`config.mk`:
```
export PLATFORM = asap7
export DESIGN_NAME = uart_reg_alu_system
export DESIGN_NICKNAME = d
export VERILOG_FILES = /design/src/rtl/uart_reg_alu_system_pkg.sv /design/src/rtl/uart_reg_alu_system_rx.sv /design/src/rtl/uart_reg_alu_system.sv
export SDC_FILE = /design/constraint.sdc
export NUM_CORES = 1
export LEC_CHECK = 0
export ABC_AREA = 1
export ABC_CLOCK_PERIOD_IN_PS = 1200
export BUFFER_PORTS_ARGS = -buffer_cell BUFx2_ASAP7_75t_R
export CAP_MARGIN = 30
export CORE_MARGIN = 2.5
export CORE_UTILIZATION = 49
export CORNER = BC
export CTS_CLUSTER_SIZE = 20
export DETAILED_ROUTE_END_ITERATION = 12
export GPL_TIMING_DRIVEN = 0
export PLACE_DENSITY_LB_ADDON = 0.08
export SYNTH_ARGS = -nofsm -noshare
export SYNTH_HDL_FRONTEND = slang
export SYNTH_SLANG_ARGS = --single-unit
export TNS_END_PERCENT = 10
```
`constraint.sdc`:
```
# times in ps, capacitances in fF
create_clock -name reference_clk -period 1200 [get_ports reference_clk]
set_input_delay 240 -clock reference_clk [delete_from_list [all_inputs] [get_ports reference_clk]]
set_output_delay 240 -clock reference_clk [all_outputs]
set_load 3 [all_outputs]
```
`src/rtl/uart_reg_alu_system_pkg.sv`:
```
// Shared types for the UART register/ALU system: command codes, ALU functions and FSM states.
package uart_reg_alu_system_pkg;

  typedef enum logic [7:0] {
    CMD_WRITE = 8'hAA,
    CMD_READ  = 8'hBB,
    CMD_OP    = 8'hCC,
    CMD_FUNC  = 8'hDD
  } cmd_e;

  typedef enum logic [3:0] {
    ALU_ADD  = 4'h0,
    ALU_SUB  = 4'h1,
    ALU_MUL  = 4'h2,
    ALU_DIV  = 4'h3,
    ALU_AND  = 4'h4,
    ALU_OR   = 4'h5,
    ALU_NAND = 4'h6,
    ALU_NOR  = 4'h7,
    ALU_XOR  = 4'h8,
    ALU_XNOR = 4'h9,
    ALU_EQ   = 4'hA,
    ALU_GT   = 4'hB,
    ALU_LT   = 4'hC,
    ALU_SHR  = 4'hD,
    ALU_SHL  = 4'hE,
    ALU_ZERO = 4'hF
  } alu_func_e;

  typedef enum logic [2:0] {
    ST_IDLE,
    ST_WR_ADDR,
    ST_WR_DATA,
    ST_RD_ADDR,
    ST_OP_A,
    ST_OP_B,
    ST_FUNC
  } cmd_state_e;

  typedef enum logic [2:0] {
    RX_IDLE,
    RX_START,
    RX_DATA,
    RX_PARITY,
    RX_STOP
  } rx_state_e;

endpackage

```
`src/rtl/uart_reg_alu_system_rx.sv`:
```
// UART receiver: input synchroniser, start-edge detect, mid-bit sampler, even-parity and stop checks.
module uart_reg_alu_system_rx
  import uart_reg_alu_system_pkg::*;
#(
  parameter int DATA_WIDTH               = 8,
  parameter int SYNCHRONIZER_STAGE_COUNT = 2,
  parameter int PRESCALE                 = 8
) (
  input  logic                  i_clk,
  input  logic                  i_rst_n,
  input  logic                  i_serial,
  output logic [DATA_WIDTH-1:0] o_data,
  output logic                  o_valid,
  output logic                  o_parity_error,
  output logic                  o_frame_error
);

  localparam int CW = $clog2(PRESCALE);
  localparam int BW = $clog2(DATA_WIDTH);
  localparam logic [CW-1:0] MID_CYC  = CW'(PRESCALE / 2);
  localparam logic [CW-1:0] LAST_CYC = CW'(PRESCALE - 1);
  localparam logic [BW-1:0] LAST_BIT = BW'(DATA_WIDTH - 1);

  logic [SYNCHRONIZER_STAGE_COUNT-1:0] r_sync;
  logic                  r_prev;
  rx_state_e             r_state, w_next;
  logic [CW-1:0]         r_cnt;
  logic [BW-1:0]         r_bit;
  logic [DATA_WIDTH-1:0] r_shift;
  logic                  r_par;
  logic                  w_line, w_mid, w_end, w_parity_ok;

  assign w_line      = r_sync[SYNCHRONIZER_STAGE_COUNT-1];
  assign w_mid       = (r_cnt == MID_CYC);
  assign w_end       = (r_cnt == LAST_CYC);
  assign w_parity_ok = ~(^r_shift ^ r_par);

  always_comb begin
    w_next = r_state;
    unique case (r_state)
      RX_IDLE:   if (r_prev && !w_line) w_next = RX_START;
      RX_START:  if (w_mid && w_line) w_next = RX_IDLE;
                 else if (w_end)      w_next = RX_DATA;
      RX_DATA:   if (w_end && r_bit == LAST_BIT) w_next = RX_PARITY;
      RX_PARITY: if (w_end) w_next = RX_STOP;
      RX_STOP:   if (w_mid) w_next = RX_IDLE;
      default:   w_next = RX_IDLE;
    endcase
  end

  // The edge-detect cycle counts as cycle 0 of the start bit, so the counter enters START at 1.
  always_ff @(posedge i_clk or negedge i_rst_n) begin
    if (!i_rst_n) begin
      r_sync         <= '1;
      r_prev         <= 1'b1;
      r_state        <= RX_IDLE;
      r_cnt          <= '0;
      r_bit          <= '0;
      r_shift        <= '0;
      r_par          <= 1'b0;
      o_data         <= '0;
      o_valid        <= 1'b0;
      o_parity_error <= 1'b0;
      o_frame_error  <= 1'b0;
    end else begin
      r_sync         <= {r_sync[SYNCHRONIZER_STAGE_COUNT-2:0], i_serial};
      r_prev         <= w_line;
      r_state        <= w_next;
      o_valid        <= 1'b0;
      o_parity_error <= 1'b0;
      o_frame_error  <= 1'b0;
      if (r_state == RX_IDLE) r_cnt <= CW'(1);
      else                    r_cnt <= w_end ? '0 : r_cnt + 1'b1;
      if (r_state == RX_START) r_bit <= '0;
      if (r_state == RX_DATA && w_mid) r_shift <= {w_line, r_shift[DATA_WIDTH-1:1]};
      if (r_state == RX_DATA && w_end) r_bit <= r_bit + 1'b1;
      if (r_state == RX_PARITY && w_mid) r_par <= w_line;
      if (r_state == RX_STOP && w_mid) begin
        o_data         <= r_shift;
        o_valid        <= w_line && w_parity_ok;
        o_parity_error <= ~w_parity_ok;
        o_frame_error  <= ~w_line;
      end
    end
  end

endmodule

```
`src/rtl/uart_reg_alu_system.sv`:
```
// UART-controlled register file and ALU: decodes command frames, replies over a serial TX line.
module uart_reg_alu_system
  import uart_reg_alu_system_pkg::*;
#(
  parameter int DATA_WIDTH               = 8,
  parameter int REGISTER_FILE_DEPTH      = 16,
  parameter int SYNCHRONIZER_STAGE_COUNT = 2,
  parameter int PRESCALE                 = 8
) (
  input  logic reference_clk,
  input  logic reset,
  input  logic serial_data_in,
  output logic serial_data_out,
  output logic parity_error,
  output logic frame_error
);

  localparam int RW  = 2 * DATA_WIDTH;
  localparam int AW  = $clog2(REGISTER_FILE_DEPTH);
  localparam int CW  = $clog2(PRESCALE);
  localparam int TBW = $clog2(DATA_WIDTH + 3);
  localparam logic [CW-1:0]  LAST_CYC = CW'(PRESCALE - 1);
  localparam logic [TBW-1:0] LAST_BIT = TBW'(DATA_WIDTH + 2);

  logic [DATA_WIDTH-1:0] w_rx_data;
  logic                  w_rx_valid;

  uart_reg_alu_system_rx #(
    .DATA_WIDTH              (DATA_WIDTH),
    .SYNCHRONIZER_STAGE_COUNT(SYNCHRONIZER_STAGE_COUNT),
    .PRESCALE                (PRESCALE)
  ) u_rx (
    .i_clk         (reference_clk),
    .i_rst_n       (reset),
    .i_serial      (serial_data_in),
    .o_data        (w_rx_data),
    .o_valid       (w_rx_valid),
    .o_parity_error(parity_error),
    .o_frame_error (frame_error)
  );

  logic [DATA_WIDTH-1:0] r_regs [REGISTER_FILE_DEPTH];
  cmd_state_e            r_state, w_next;
  logic [AW-1:0]         r_addr;

  logic                  w_wr_en, w_addr_load, w_reply_req, w_reply_two;
  logic [AW-1:0]         w_wr_addr;
  logic [DATA_WIDTH-1:0] w_wr_data;
  logic [RW-1:0]         w_reply_data, w_alu_a, w_alu_b, w_alu_res;
  alu_func_e             w_func;

  assign w_alu_a = {{DATA_WIDTH{1'b0}}, r_regs[0]};
  assign w_alu_b = {{DATA_WIDTH{1'b0}}, r_regs[1]};
  assign w_func  = alu_func_e'(w_rx_data[3:0]);

  always_comb begin
    w_alu_res = '0;
    unique case (w_func)
      ALU_ADD:  w_alu_res = w_alu_a + w_alu_b;
      ALU_SUB:  w_alu_res = w_alu_a - w_alu_b;
      ALU_MUL:  w_alu_res = w_alu_a * w_alu_b;
      ALU_DIV:  w_alu_res = (w_alu_b == '0) ? '0 : w_alu_a / w_alu_b;
      ALU_AND:  w_alu_res = w_alu_a & w_alu_b;
      ALU_OR:   w_alu_res = w_alu_a | w_alu_b;
      ALU_NAND: w_alu_res = ~(w_alu_a & w_alu_b);
      ALU_NOR:  w_alu_res = ~(w_alu_a | w_alu_b);
      ALU_XOR:  w_alu_res = w_alu_a ^ w_alu_b;
      ALU_XNOR: w_alu_res = ~(w_alu_a ^ w_alu_b);
      ALU_EQ:   w_alu_res = {{(RW-1){1'b0}}, w_alu_a == w_alu_b};
      ALU_GT:   w_alu_res = {{(RW-1){1'b0}}, w_alu_a > w_alu_b};
      ALU_LT:   w_alu_res = {{(RW-1){1'b0}}, w_alu_a < w_alu_b};
      ALU_SHR:  w_alu_res = w_alu_a >> 1;
      ALU_SHL:  w_alu_res = w_alu_a << 1;
      default:  w_alu_res = '0;
    endcase
  end

  // CC writes its operands as they arrive, so CC and DD share the FUNC state.
  always_comb begin
    w_next       = r_state;
    w_wr_en      = 1'b0;
    w_wr_addr    = '0;
    w_wr_data    = w_rx_data;
    w_addr_load  = 1'b0;
    w_reply_req  = 1'b0;
    w_reply_two  = 1'b0;
    w_reply_data = '0;
    if (w_rx_valid) begin
      unique case (r_state)
        ST_IDLE: begin
          case (w_rx_data)
            CMD_WRITE: w_next = ST_WR_ADDR;
            CMD_READ:  w_next = ST_RD_ADDR;
            CMD_OP:    w_next = ST_OP_A;
            CMD_FUNC:  w_next = ST_FUNC;
            default:   w_next = ST_IDLE;
          endcase
        end
        ST_WR_ADDR: begin
          w_addr_load = 1'b1;
          w_next      = ST_WR_DATA;
        end
        ST_WR_DATA: begin
          w_wr_en   = 1'b1;
          w_wr_addr = r_addr;
          w_next    = ST_IDLE;
        end
        ST_RD_ADDR: begin
          w_reply_req  = 1'b1;
          w_reply_data = {{DATA_WIDTH{1'b0}}, r_regs[w_rx_data[AW-1:0]]};
          w_next       = ST_IDLE;
        end
        ST_OP_A: begin
          w_wr_en   = 1'b1;
          w_wr_addr = AW'(0);
          w_next    = ST_OP_B;
        end
        ST_OP_B: begin
          w_wr_en   = 1'b1;
          w_wr_addr = AW'(1);
          w_next    = ST_FUNC;
        end
        ST_FUNC: begin
          w_reply_req  = 1'b1;
          w_reply_two  = 1'b1;
          w_reply_data = w_alu_res;
          w_next       = ST_IDLE;
        end
        default: w_next = ST_IDLE;
      endcase
    end
  end

  always_ff @(posedge reference_clk or negedge reset) begin
    if (!reset) begin
      r_state <= ST_IDLE;
      r_addr  <= '0;
      for (int unsigned i = 0; i < REGISTER_FILE_DEPTH; i++) r_regs[i] <= '0;
    end else begin
      r_state <= w_next;
      if (w_addr_load) r_addr <= w_rx_data[AW-1:0];
      if (w_wr_en)     r_regs[w_wr_addr] <= w_wr_data;
    end
  end

  logic                  r_tx_busy, r_tx_line;
  logic [DATA_WIDTH+1:0] r_tx_shift;
  logic [CW-1:0]         r_tx_cyc;
  logic [TBW-1:0]        r_tx_bit;
  logic [1:0]            r_cur_left;
  logic [RW-1:0]         r_cur_data, r_pend_data;
  logic                  r_pend_valid, r_pend_two;
  logic                  w_cur_idle;

  assign serial_data_out = r_tx_line;
  // A reply stays "current" until its last frame's stop bit ends; only then may the pending one follow.
  assign w_cur_idle = (r_cur_left == 2'd0) && !r_tx_busy;

  always_ff @(posedge reference_clk or negedge reset) begin
    if (!reset) begin
      r_tx_busy    <= 1'b0;
      r_tx_line    <= 1'b1;
      r_tx_shift   <= '1;
      r_tx_cyc     <= '0;
      r_tx_bit     <= '0;
      r_cur_left   <= 2'd0;
      r_cur_data   <= '0;
      r_pend_valid <= 1'b0;
      r_pend_two   <= 1'b0;
      r_pend_data  <= '0;
    end else begin
      if (w_cur_idle && r_pend_valid) begin
        r_cur_data   <= r_pend_data;
        r_cur_left   <= r_pend_two ? 2'd2 : 2'd1;
        r_pend_valid <= 1'b0;
      end
      if (w_reply_req) begin
        if (w_cur_idle && !r_pend_valid) begin
          r_cur_data <= w_reply_data;
          r_cur_left <= w_reply_two ? 2'd2 : 2'd1;
        end else if (!r_pend_valid || w_cur_idle) begin
          r_pend_data  <= w_reply_data;
          r_pend_two   <= w_reply_two;
          r_pend_valid <= 1'b1;
        end
      end
      if (!r_tx_busy && r_cur_left != 2'd0) begin
        r_tx_busy  <= 1'b1;
        r_tx_line  <= 1'b0;
        r_tx_shift <= {1'b1, ^r_cur_data[DATA_WIDTH-1:0], r_cur_data[DATA_WIDTH-1:0]};
        r_tx_cyc   <= '0;
        r_tx_bit   <= '0;
        r_cur_data <= r_cur_data >> DATA_WIDTH;
        r_cur_left <= r_cur_left - 2'd1;
      end else if (r_tx_busy) begin
        if (r_tx_cyc == LAST_CYC) begin
          r_tx_cyc <= '0;
          if (r_tx_bit == LAST_BIT) begin
            r_tx_busy <= 1'b0;
            r_tx_line <= 1'b1;
          end else begin
            r_tx_line  <= r_tx_shift[0];
            r_tx_shift <= {1'b1, r_tx_shift[DATA_WIDTH+1:1]};
            r_tx_bit   <= r_tx_bit + 1'b1;
          end
        end else begin
          r_tx_cyc <= r_tx_cyc + 1'b1;
        end
      end
    end
  end

endmodule

```
Word level (Yosys, flattened, before mapping)
Index checks and enable logic that the tools add are counted.

word-level totals
  memory bits (writable) = 0
  logic and storage cells = 208
  memories kept = 0
  output and inout port bits = 3
  register bits after elaboration = 222
  bits in latches = 0
  memory bits (read-only) = 0

operators by class
  reductions and logical operators = 34
  multiply operators = 1
  shift-type cells = 0
  equal/unequal tests = 40
  order comparisons = 5
  add/subtract/negate cells = 7
  bitwise gates (word level) = 12
  divide/modulo/power cells = 1
  multiplexer cells = 69

operators by type and width
  kind                number
  $pmux 16 s15        1
  $bwmux 128          1
  $mux 16             6
  $not 8->16          3
  $mux 10             4
  $mux 3              13
  $bmux 8 s4          1
  $demux 8 s4         1
  $eq 4x4->1 const B  8
  $eq 8x8->1 const B  4
  $pmux 16 s2         1
  $eq 3x3->1 const B  8
  $mux 8              3
  $pmux 3 s4          2
  $mux 1              23
  $mux 4              5
  $div 8x8->16        1
  $eq 4x3->1 const B  4
  $logic_not 16->1    1
  $mul 8x8->16        1
  $reduce_xor 8->1    2
  $pmux 3 s5          1
  $logic_and 1x1->1   13
  $eq 3x2->1 const B  4
  other kinds (35)    58

Depth between registers and ports, before layout
Gate-level depths: netlist of the first run.

  depth in word-level cells = 9
  mapped depth = 56
  depth with buffers taken out = 55

By module
From an unflattened synthesis of the first run, not the netlist that was laid out.

unflattened totals
  cell total of the unflattened synthesis = 2,025
  area total of the unflattened synthesis = 255.077 um2

modules (own cells, without submodules)
  module                  cells an instance  area an instance (um2)  times used  sequential area each (um2)
  uart_reg_alu_system     1,848              227.871                 1           71.646
  uart_reg_alu_system_rx  177                27.206                  1           12.131

Worst setup path before layout of the first run
OpenSTA, ideal clock, no wires.

  path type = register -> register
  start point = reg r_regs[113] (netlist name)
  end point = reg r_cur_data[0]
  required time = 1,185.0 ps
  path slack = 249.1 ps
  stages on the path, launching flop included = 54
  data arrival time = 935.9 ps
  cells stage by stage = DFFASRHQNx1 INVx1 NOR2x1 NAND2x1 OAI21x1 FAx1 INVx1 NOR2x1 NAND2x2 NOR2x1 AOI21x1 OAI21x1 AOI21x1 NOR2x1 INVx1 NAND2x1 INVx1 FAx1 [... 18 more ...] FAx1 INVx1 NAND2x1 AOI21x1 OAI21x1 INVx1 OAI21x1 BUFx6f NOR2x1 OAI21x1 NAND2x1 NOR2x1 NAND2x1 OAI21x1 AOI21x1 OAI21x1 AOI21x1 OAI21x1

on the way
  longest elaborated chain between the ends = 8
  elaborated cells between the ends (all ways) = 12

RTL lines
  item                                              RTL line                    RTL
  from (decl)                                       uart_reg_alu_system.sv:42   logic [DATA_WIDTH-1:0] r_regs [REGISTER_FILE_DEPTH];
  from (signal, indexed assignment)                 uart_reg_alu_system.sv:142  if (w_wr_en) r_regs[w_wr_addr] <= w_wr_data;
  $div 8x8->16 or $logic_not 16->1 (tied branches)  uart_reg_alu_system.sv:62   ALU_DIV: w_alu_res = (w_alu_b == '0) ? '0 : w_alu_a / w_alu_b;
  $mux 16                                           uart_reg_alu_system.sv:62
  $pmux 16 s15 (*)                                  uart_reg_alu_system.sv:58   unique case (w_func)
  $pmux 16 s2 (*)                                   uart_reg_alu_system.sv:89   unique case (r_state)
  $mux 16 (*)                                       uart_reg_alu_system.sv:88   if (w_rx_valid) begin
  $mux 16 (*)                                       uart_reg_alu_system.sv:178  if (w_cur_idle && !r_pend_valid) begin
  $mux 16 (*)                                       uart_reg_alu_system.sv:177  if (w_reply_req) begin
  $mux 16 (*)                                       uart_reg_alu_system.sv:187  if (!r_tx_busy && r_cur_left != 2'd0) begin
  to (signal assigned)                              uart_reg_alu_system.sv:173  r_cur_data <= r_pend_data;
  to (signal assigned)                              uart_reg_alu_system.sv:179  r_cur_data <= w_reply_data;
  to (signal assigned)                              uart_reg_alu_system.sv:193  r_cur_data <= r_cur_data >> DATA_WIDTH;
  to (decl)                                         uart_reg_alu_system.sv:151  logic [RW-1:0] r_cur_data, r_pend_data;

Mark *: on every way between the ends. The rest lies on a longest branch, timed or not.
A chain may end at the register's enable or synchronous reset.

Worst setup path in the final report of the first run
Ends and elaborated chain as after synthesis.

==> results of run 1 <==
stage by stage:
step	hold WS [ps]	std cells	setup WS (ps)	area, um2
2_1_floorplan	30.8	2215	249	258
3_3_place_gp	31.2	2384	144	263
3_5_place_dp	31.6	2386	138	264
4_1_cts	31.6	2403	135	269
5_1_grt	32.7	2403	78.1	269
6_report	31.0	2403	135	269
worst max-delay path: cells and delay by family, from the launching register on:
family	cells	cell delay, ps
and+or+nand+nor	14	218
DFF	1	67
buffers and inverters	13	237
AOI/OAI and AO/OA	21	373
adders and majority gates	4	108
xor gates and xnor gates	1	28
flip-flops by register name, summed over array words and instances (netlist names), 4 cells and up:
name	count
u_rx.o_data	8
r_regs	128
r_cur_data	16
r_addr	4
r_pend_data	16
r_tx_shift	9
r_tx_bit	4
u_rx.r_shift	8
power by group:
part	internal, mW	switching (mW)
Clock	0.104	0.0985
Combinational	0.0322	0.0461
Sequential	0.168	0.00955
worst max-delay path by stage:
stage | to | startpoint | depth (start not counted) | slack [ps]
CTS | r_cur_data[0] | r_regs[113] | 53 | 135
global placement | r_cur_data[0] | r_regs[113] | 53 | 144
detailed placement | r_cur_data[0] | r_regs[113] | 53 | 138
finish | r_cur_data[0] | r_regs[113] | 53 | 135
global route | r_cur_data[0] | r_regs[113] | 53 | 78
floorplan | r_cur_data[0] | r_regs[113] | 53 | 249
synthesized netlist by cell type, types with 7 or more instances:
master / number
NOR2x1: 322
AO221x1: 59
AOI22x1: 8
FAx1: 49
OA211x2: 7
BUFx2: 95
BUFx3: 7
OA21x2: 36
AO21x1: 221
DFFASRHQNx1: 221
AO22x1: 46
AOI21x1: 83
AND3x1: 57
AND2x2: 59
XOR2x2: 52
AO32x1: 23
NAND2x1: 114
OAI21x1: 69
NAND2x2: 9
XNOR2x2: 16
NAND3x1: 13
INVx1: 357
per-layer routing:
layer | routed length (um) | track usage | vias up
M2 | 2250 | 0.222 | 10300
M4 | 549 | 0.0135 | 100
M1 | - | - | 6625
M7 | 0 | 0 | -
M5 | 112 | 0.0132 | 2
M3 | 2960 | 0.192 | 1113
M6 | 1 | 0 | 0
area by class of cell:
cell class	instances	area (um2)	share of cell area
plain buffers	105	7.95	0.0295
clock buffers	15	4.37	0.0163
clock inverters	2	0.642	0.00238
inverters	363	16.0	0.0594
multi-input cells	1305	141	0.523
flip-flops and latches	221	83.8	0.311
well taps	164	4.78	0.0178
tie cells	221	9.67	0.0359
repair buffers	7	1.05	0.00390
logic make-up (layout without fill, tap and decap cells):
kind of cell,after synthesis,in the layout,share of synthesized area
xor gates and xnor gates,70,70,0.0453
adders and majority gates,55,55,0.0434
and+or+nand+nor,613,613,0.226
AOI/OAI and AO/OA,567,567,0.252
DFF,221,221,0.337
other,1,221,0.000176
buffers and inverters,468,492,0.0963
==> impl_metrics.py, run 1 <==
metrics = {
    "power": {
        "leakagePower_nw": 153,
        "p_per_area_nw_per_um2": 1710,
        "power_uw": 459,
        "ir_worst_vdd_uv": 1390,
    },
    "synthesis": {
        "async_reset_ff_frac": 1.00,
        "netlist_instances": 1995,
        "yosysSeqAreaShare": 0.337,
        "ys.flop_type": "DFFASRHQNx1",
        "yosys_register_bits": 221,
        "yosysUniqueCellTypes": 43,
        "yosys_warnings": 1,
        "avgSynthCellArea_um2": 0.125,
        "synthTopCellsByArea": "DFFASRHQNx1 (34%), NOR2x1 (11%), AO21x1 (7.8%), INVx1 (6.3%), FAx1 (4.0%)",
        "yosys.area.top_type": "DFFASRHQNx1",
        "syn_area_um2": 249,
        "synth_top_area_frac": 0.337,
    },
    "final_layout": {
        "drive_gt1_frac": 0.150,
        "syn2layout_area_growth_pct": 8.24,
        "layout_common_cells": "INVx1 (357), NOR2x1 (322), AO21x1 (221), DFFASRHQNx1 (221), TIEHIx1 (221)",
        "fill_cells": 2834,
        "nets": 2291,
        "final_core_util": 0.541,
        "layout_commonest_cell": "INVx1",
        "n_antenna_cell": 0,
    },
    "clock_network": {
        "insertion_delay_ps": 64,
        "cts-hold-fix-buffers": 0,
        "path_clk_slew_ps": 13,
        "cts-root-buf": "BUFx8",
        "cts_tree": "done",
        "ctsResizeCount": 0,
        "cts_made_buffers": 15,
        "cts_buffer_depth": 3,
        "h-tree-depth": 1,
        "cts_setup_buffers": 0,
        "clock_sinks": 221,
    },
    "setup_path": {
        "cp_slowest_cell": "DFFASRHQNx1",
        "critPathCaptureType": "flip-flop",
        "crit_fanout": 14,
        "cpPeakStageDelay_ps": 67,
        "reg2reg_depth": 53,
        "critPathKind": "flip-flop to flip-flop",
        "timing.rr.end": "r_cur_data[0]",
        "cp_common_cell": "AOI21x1",
        "reg2reg_slack_ps": 135,
        "crit_required_ps": 1249,
        "reg2reg_from": "r_regs[113]",
        "crit_arrival_ps": 1115,
        "critPathLaunchType": "flip-flop",
    },
    "routing": {
        "first_pass_iters": 4,
        "wirelength_mm": 5.87,
        "drc": 0,
        "ant_nets": 0,
        "drtIter0Drc": 483,
        "vias_per_cell": 7.56,
        "wl_per_cell_um": 2.44,
        "vias": 18200,
    },
    "grt": {
        "grt_pass1_wl_mm": 9.00,
        "gr-usage-all-layers": 0.0914,
        "grt-ovfl-total": 0,
        "first_global_vias": 16000,
        "grt_start_max_net_pins": 82,
    },
    "sta": {
        "setup_viol": 0,
        "fin_worst_skew_ps": 5.92,
        "fmax_mhz": 939,
        "hold_viol_final": 0,
        "finalSetupTns_ps": 0,
        "min_period_ps": 1065,
        "slew_headroom": 0.333,
        "tightest_slew_ps": 213,
        "fin_crit_sh": 0.888,
        "drv_slew": 0,
        "rsz0062_at_grt": "false",
    },
    "worst_hold_path": {
        "worstHoldEndpoint": "u_rx.r_sync[1]",
        "hp-class": "flip-flop to flip-flop",
        "min_from": "u_rx.r_sync[0]",
        "min_path_cells": 1,
    },
    "place": {
        "hpwl_mm": 4.43,
        "gp_congestion": 0.604,
        "numPortBuffers": 5,
    },
    "floorplanning": {
        "initial_utilization": 0.500,
        "die_x_um": 27.5,
        "pin_count": 6,
        "die_h_um": 27.5,
        "rows": 82,
        "fp.dieArea_um2": 757,
        "core_region_area_um2": 497,
    },
    "job": {
        "drv_cap": 0,
    },
    "run_status": {
        "status": "finished, final reports clean",
    },
}
Power figures use the tool's default switching activity.
==> run 2, diff against run 1 <==
- RECOVER_POWER: not set -> 100
==> run 2 against run 1 <==
  * Clock power barely moved
  * Combinational power shrank 1%
  * Flip-flop and latch count stayed put
  * Non-clock buffer count stayed put
  * Sequential share of layout area up 0.086 points
  * First-iteration DRC count is 13% higher
  * The flow now finishes with violations (max-slew violations)
  * Cell area is 0.28% lower
  * Global-route usage unchanged
  * Setup slack lost 37 ps
==> impl_metrics.py, run 2 (same netlist as run 1, synthesis figures left out) <==
metrics = {
    "place": {
        "numPortBuffers": 5,
        "place_area_um2": 264,
        "gp_congestion": 0.604,
        "hpwl_mm": 4.43,
    },
    "final_layout": {
        "largest_reg_flops": 128,
        "top_regs": "r_regs x128, r_cur_data x16, r_pend_data x16",
        "n_antenna_cell": 0,
        "layout_commonest_cell": "INVx1",
        "final_area_um2": 268,
        "regMostFlops": "r_regs",
        "fill_cells": 2839,
        "syn2layout_area_growth_pct": 7.94,
        "drive_gt1_frac": 0.149,
        "multi_input_area_um2": 141,
        "layout_common_cells": "INVx1 (358), NOR2x1 (323), AO21x1 (221), DFFASRHQNx1 (221), TIEHIx1 (221)",
        "nets": 2291,
        "area.sequential_um2": 83.8,
    },
    "setup_path": {
        "crit_required_ps": 1249,
        "cpPeakStageDelay_ps": 66,
        "endpoint": "r_cur_data[0]",
        "reg2reg_slack_ps": 97,
        "cp_slowest_cell": "DFFASRHQNx1",
        "reg2reg_from": "r_regs[113]",
        "critical_path_cell_count": 52,
        "cp-startpoint": "r_regs[113]",
        "crit_arrival_ps": 1151,
        "reg2reg_depth": 52,
        "timing.rr.end": "r_cur_data[0]",
        "critPathKind": "flip-flop to flip-flop",
        "path_buf_inv": 11,
        "crit_fanout": 14,
        "critPathLaunchType": "flip-flop",
        "critical-path-top-delay-family": "compound AO/OA/AOI/OAI gates",
        "critPathCaptureType": "flip-flop",
    },
    "routing": {
        "vias": 18300,
        "dr_wl_m3_mm": 2.98,
        "wirelength_mm": 5.88,
        "m4_length_um": 509,
        "first_pass_iters": 4,
        "drc": 0,
        "vias_per_cell": 7.60,
        "drtIter0Drc": 546,
        "ant_nets": 0,
        "wl_m2_mm": 2.27,
        "wl_per_cell_um": 2.45,
    },
    "grt": {
        "use_m2": 0.222,
        "gr-usage-all-layers": 0.0914,
        "grt_start_max_net_pins": 82,
        "first_global_vias": 16000,
        "grt_pass1_wl_mm": 9.00,
        "busiest_layer": "M2",
        "global_route.usage.m3": 0.192,
        "m4_usage": 0.0135,
        "grt-ovfl-total": 0,
    },
    "worst_hold_path": {
        "hp-class": "flip-flop to flip-flop",
    },
    "sta": {
        "min_period_ps": 1103,
        "hold_viol_final": 0,
        "drv_slew": 85,
        "fin_crit_sh": 0.919,
        "tightest_slew_ps": 346,
        "slew_headroom": -0.0827,
        "setup_viol": 0,
        "fmax_mhz": 907,
        "finalSetupTns_ps": 0,
        "rsz0062_at_grt": "false",
        "fin_worst_skew_ps": 6.10,
    },
    "power": {
        "ir_worst_vdd_uv": 1390,
        "leakagePower_nw": 152,
        "p_per_area_nw_per_um2": 1710,
        "power_uw": 458,
    },
    "clock_network": {
        "path_clk_slew_ps": 15,
        "cts_setup_buffers": 0,
        "cts-hold-fix-buffers": 0,
        "cts_made_buffers": 15,
        "cts_buffer_depth": 3,
        "h-tree-depth": 1,
        "insertion_delay_ps": 65,
        "clock_sinks": 221,
        "cts_tree": "done",
        "cts-root-buf": "BUFx8",
        "ctsResizeCount": 0,
    },
    "floorplanning": {
        "die_x_um": 27.5,
        "rows": 82,
        "fp.dieArea_um2": 757,
        "core_region_area_um2": 497,
        "die_h_um": 27.5,
        "initial_utilization": 0.500,
        "pin_count": 6,
    },
    "run_status": {
        "status": "finished with violations",
        "violations": "max-slew violations",
    },
    "job": {
        "drv_cap": 0,
    },
}
run 2: worst register-to-register path: cells and delay by family, from the launching register on:
| family | cells | stage delay, ps |
|---|---|---|
| adder cells (fa/ha/maj) | 4 | 117 |
| flip-flops | 1 | 66 |
| AO/OA/AOI/OAI | 18 | 335 |
| AND/OR/NAND/NOR | 17 | 292 |
| XOR/XNOR | 2 | 48 |
| buffers and inverters | 11 | 230 |
run 2: worst min path at each step:
stage	cells past startpoint	slack, ps	to	from
3_5_place_dp	1	32	u_rx.r_sync[1]	u_rx.r_sync[0]
3_3_place_gp	1	31	u_rx.r_sync[1]	u_rx.r_sync[0]
4_1_cts	1	32	u_rx.r_sync[1]	u_rx.r_sync[0]
6_report	1	31	u_rx.r_sync[1]	u_rx.r_sync[0]
5_1_grt	1	33	u_rx.r_sync[1]	u_rx.r_sync[0]
2_1_floorplan	1	31	u_rx.r_sync[1]	u_rx.r_sync[0]
run 2: cell type report:
type,count,share of cell area
clock inverter,2,0.00239
timing repair buffer,7,0.00190
buffer,105,0.0294
tap,164,0.0178
sequential,221,0.312
clock buffer,15,0.0163
multi-input combinational,1305,0.524
tie,221,0.0360
inverter,363,0.0595
run 2: power breakdown:
group          switching, mW  total, mW  leakage, nW  internal (mW)
clock                 0.0986      0.203         4.60          0.104
combinational         0.0460     0.0776          126         0.0314
sequential           0.00956      0.178         22.1          0.168
total                  0.154      0.458          152          0.304
run 2: through the flow:
step | utilization | hold slack, ps | setup WS (ps) | cells
3_3_place_gp | 0.529 | 31.2 | 144 | 2384
6_report | 0.539 | 30.8 | 97.4 | 2403
5_1_grt | 0.539 | 32.7 | 41.3 | 2403
4_1_cts | 0.541 | 31.6 | 135 | 2403
2_1_floorplan | - | 30.8 | 249 | 2215
3_5_place_dp | 0.531 | 31.6 | 138 | 2386
run 2: per-layer routing:
layer,share of wire,up-vias
M7,0,-
M6,0.0017,0
M5,0.019,2
M4,0.087,92
M3,0.51,1107
M2,0.39,10400
M1,-,6625
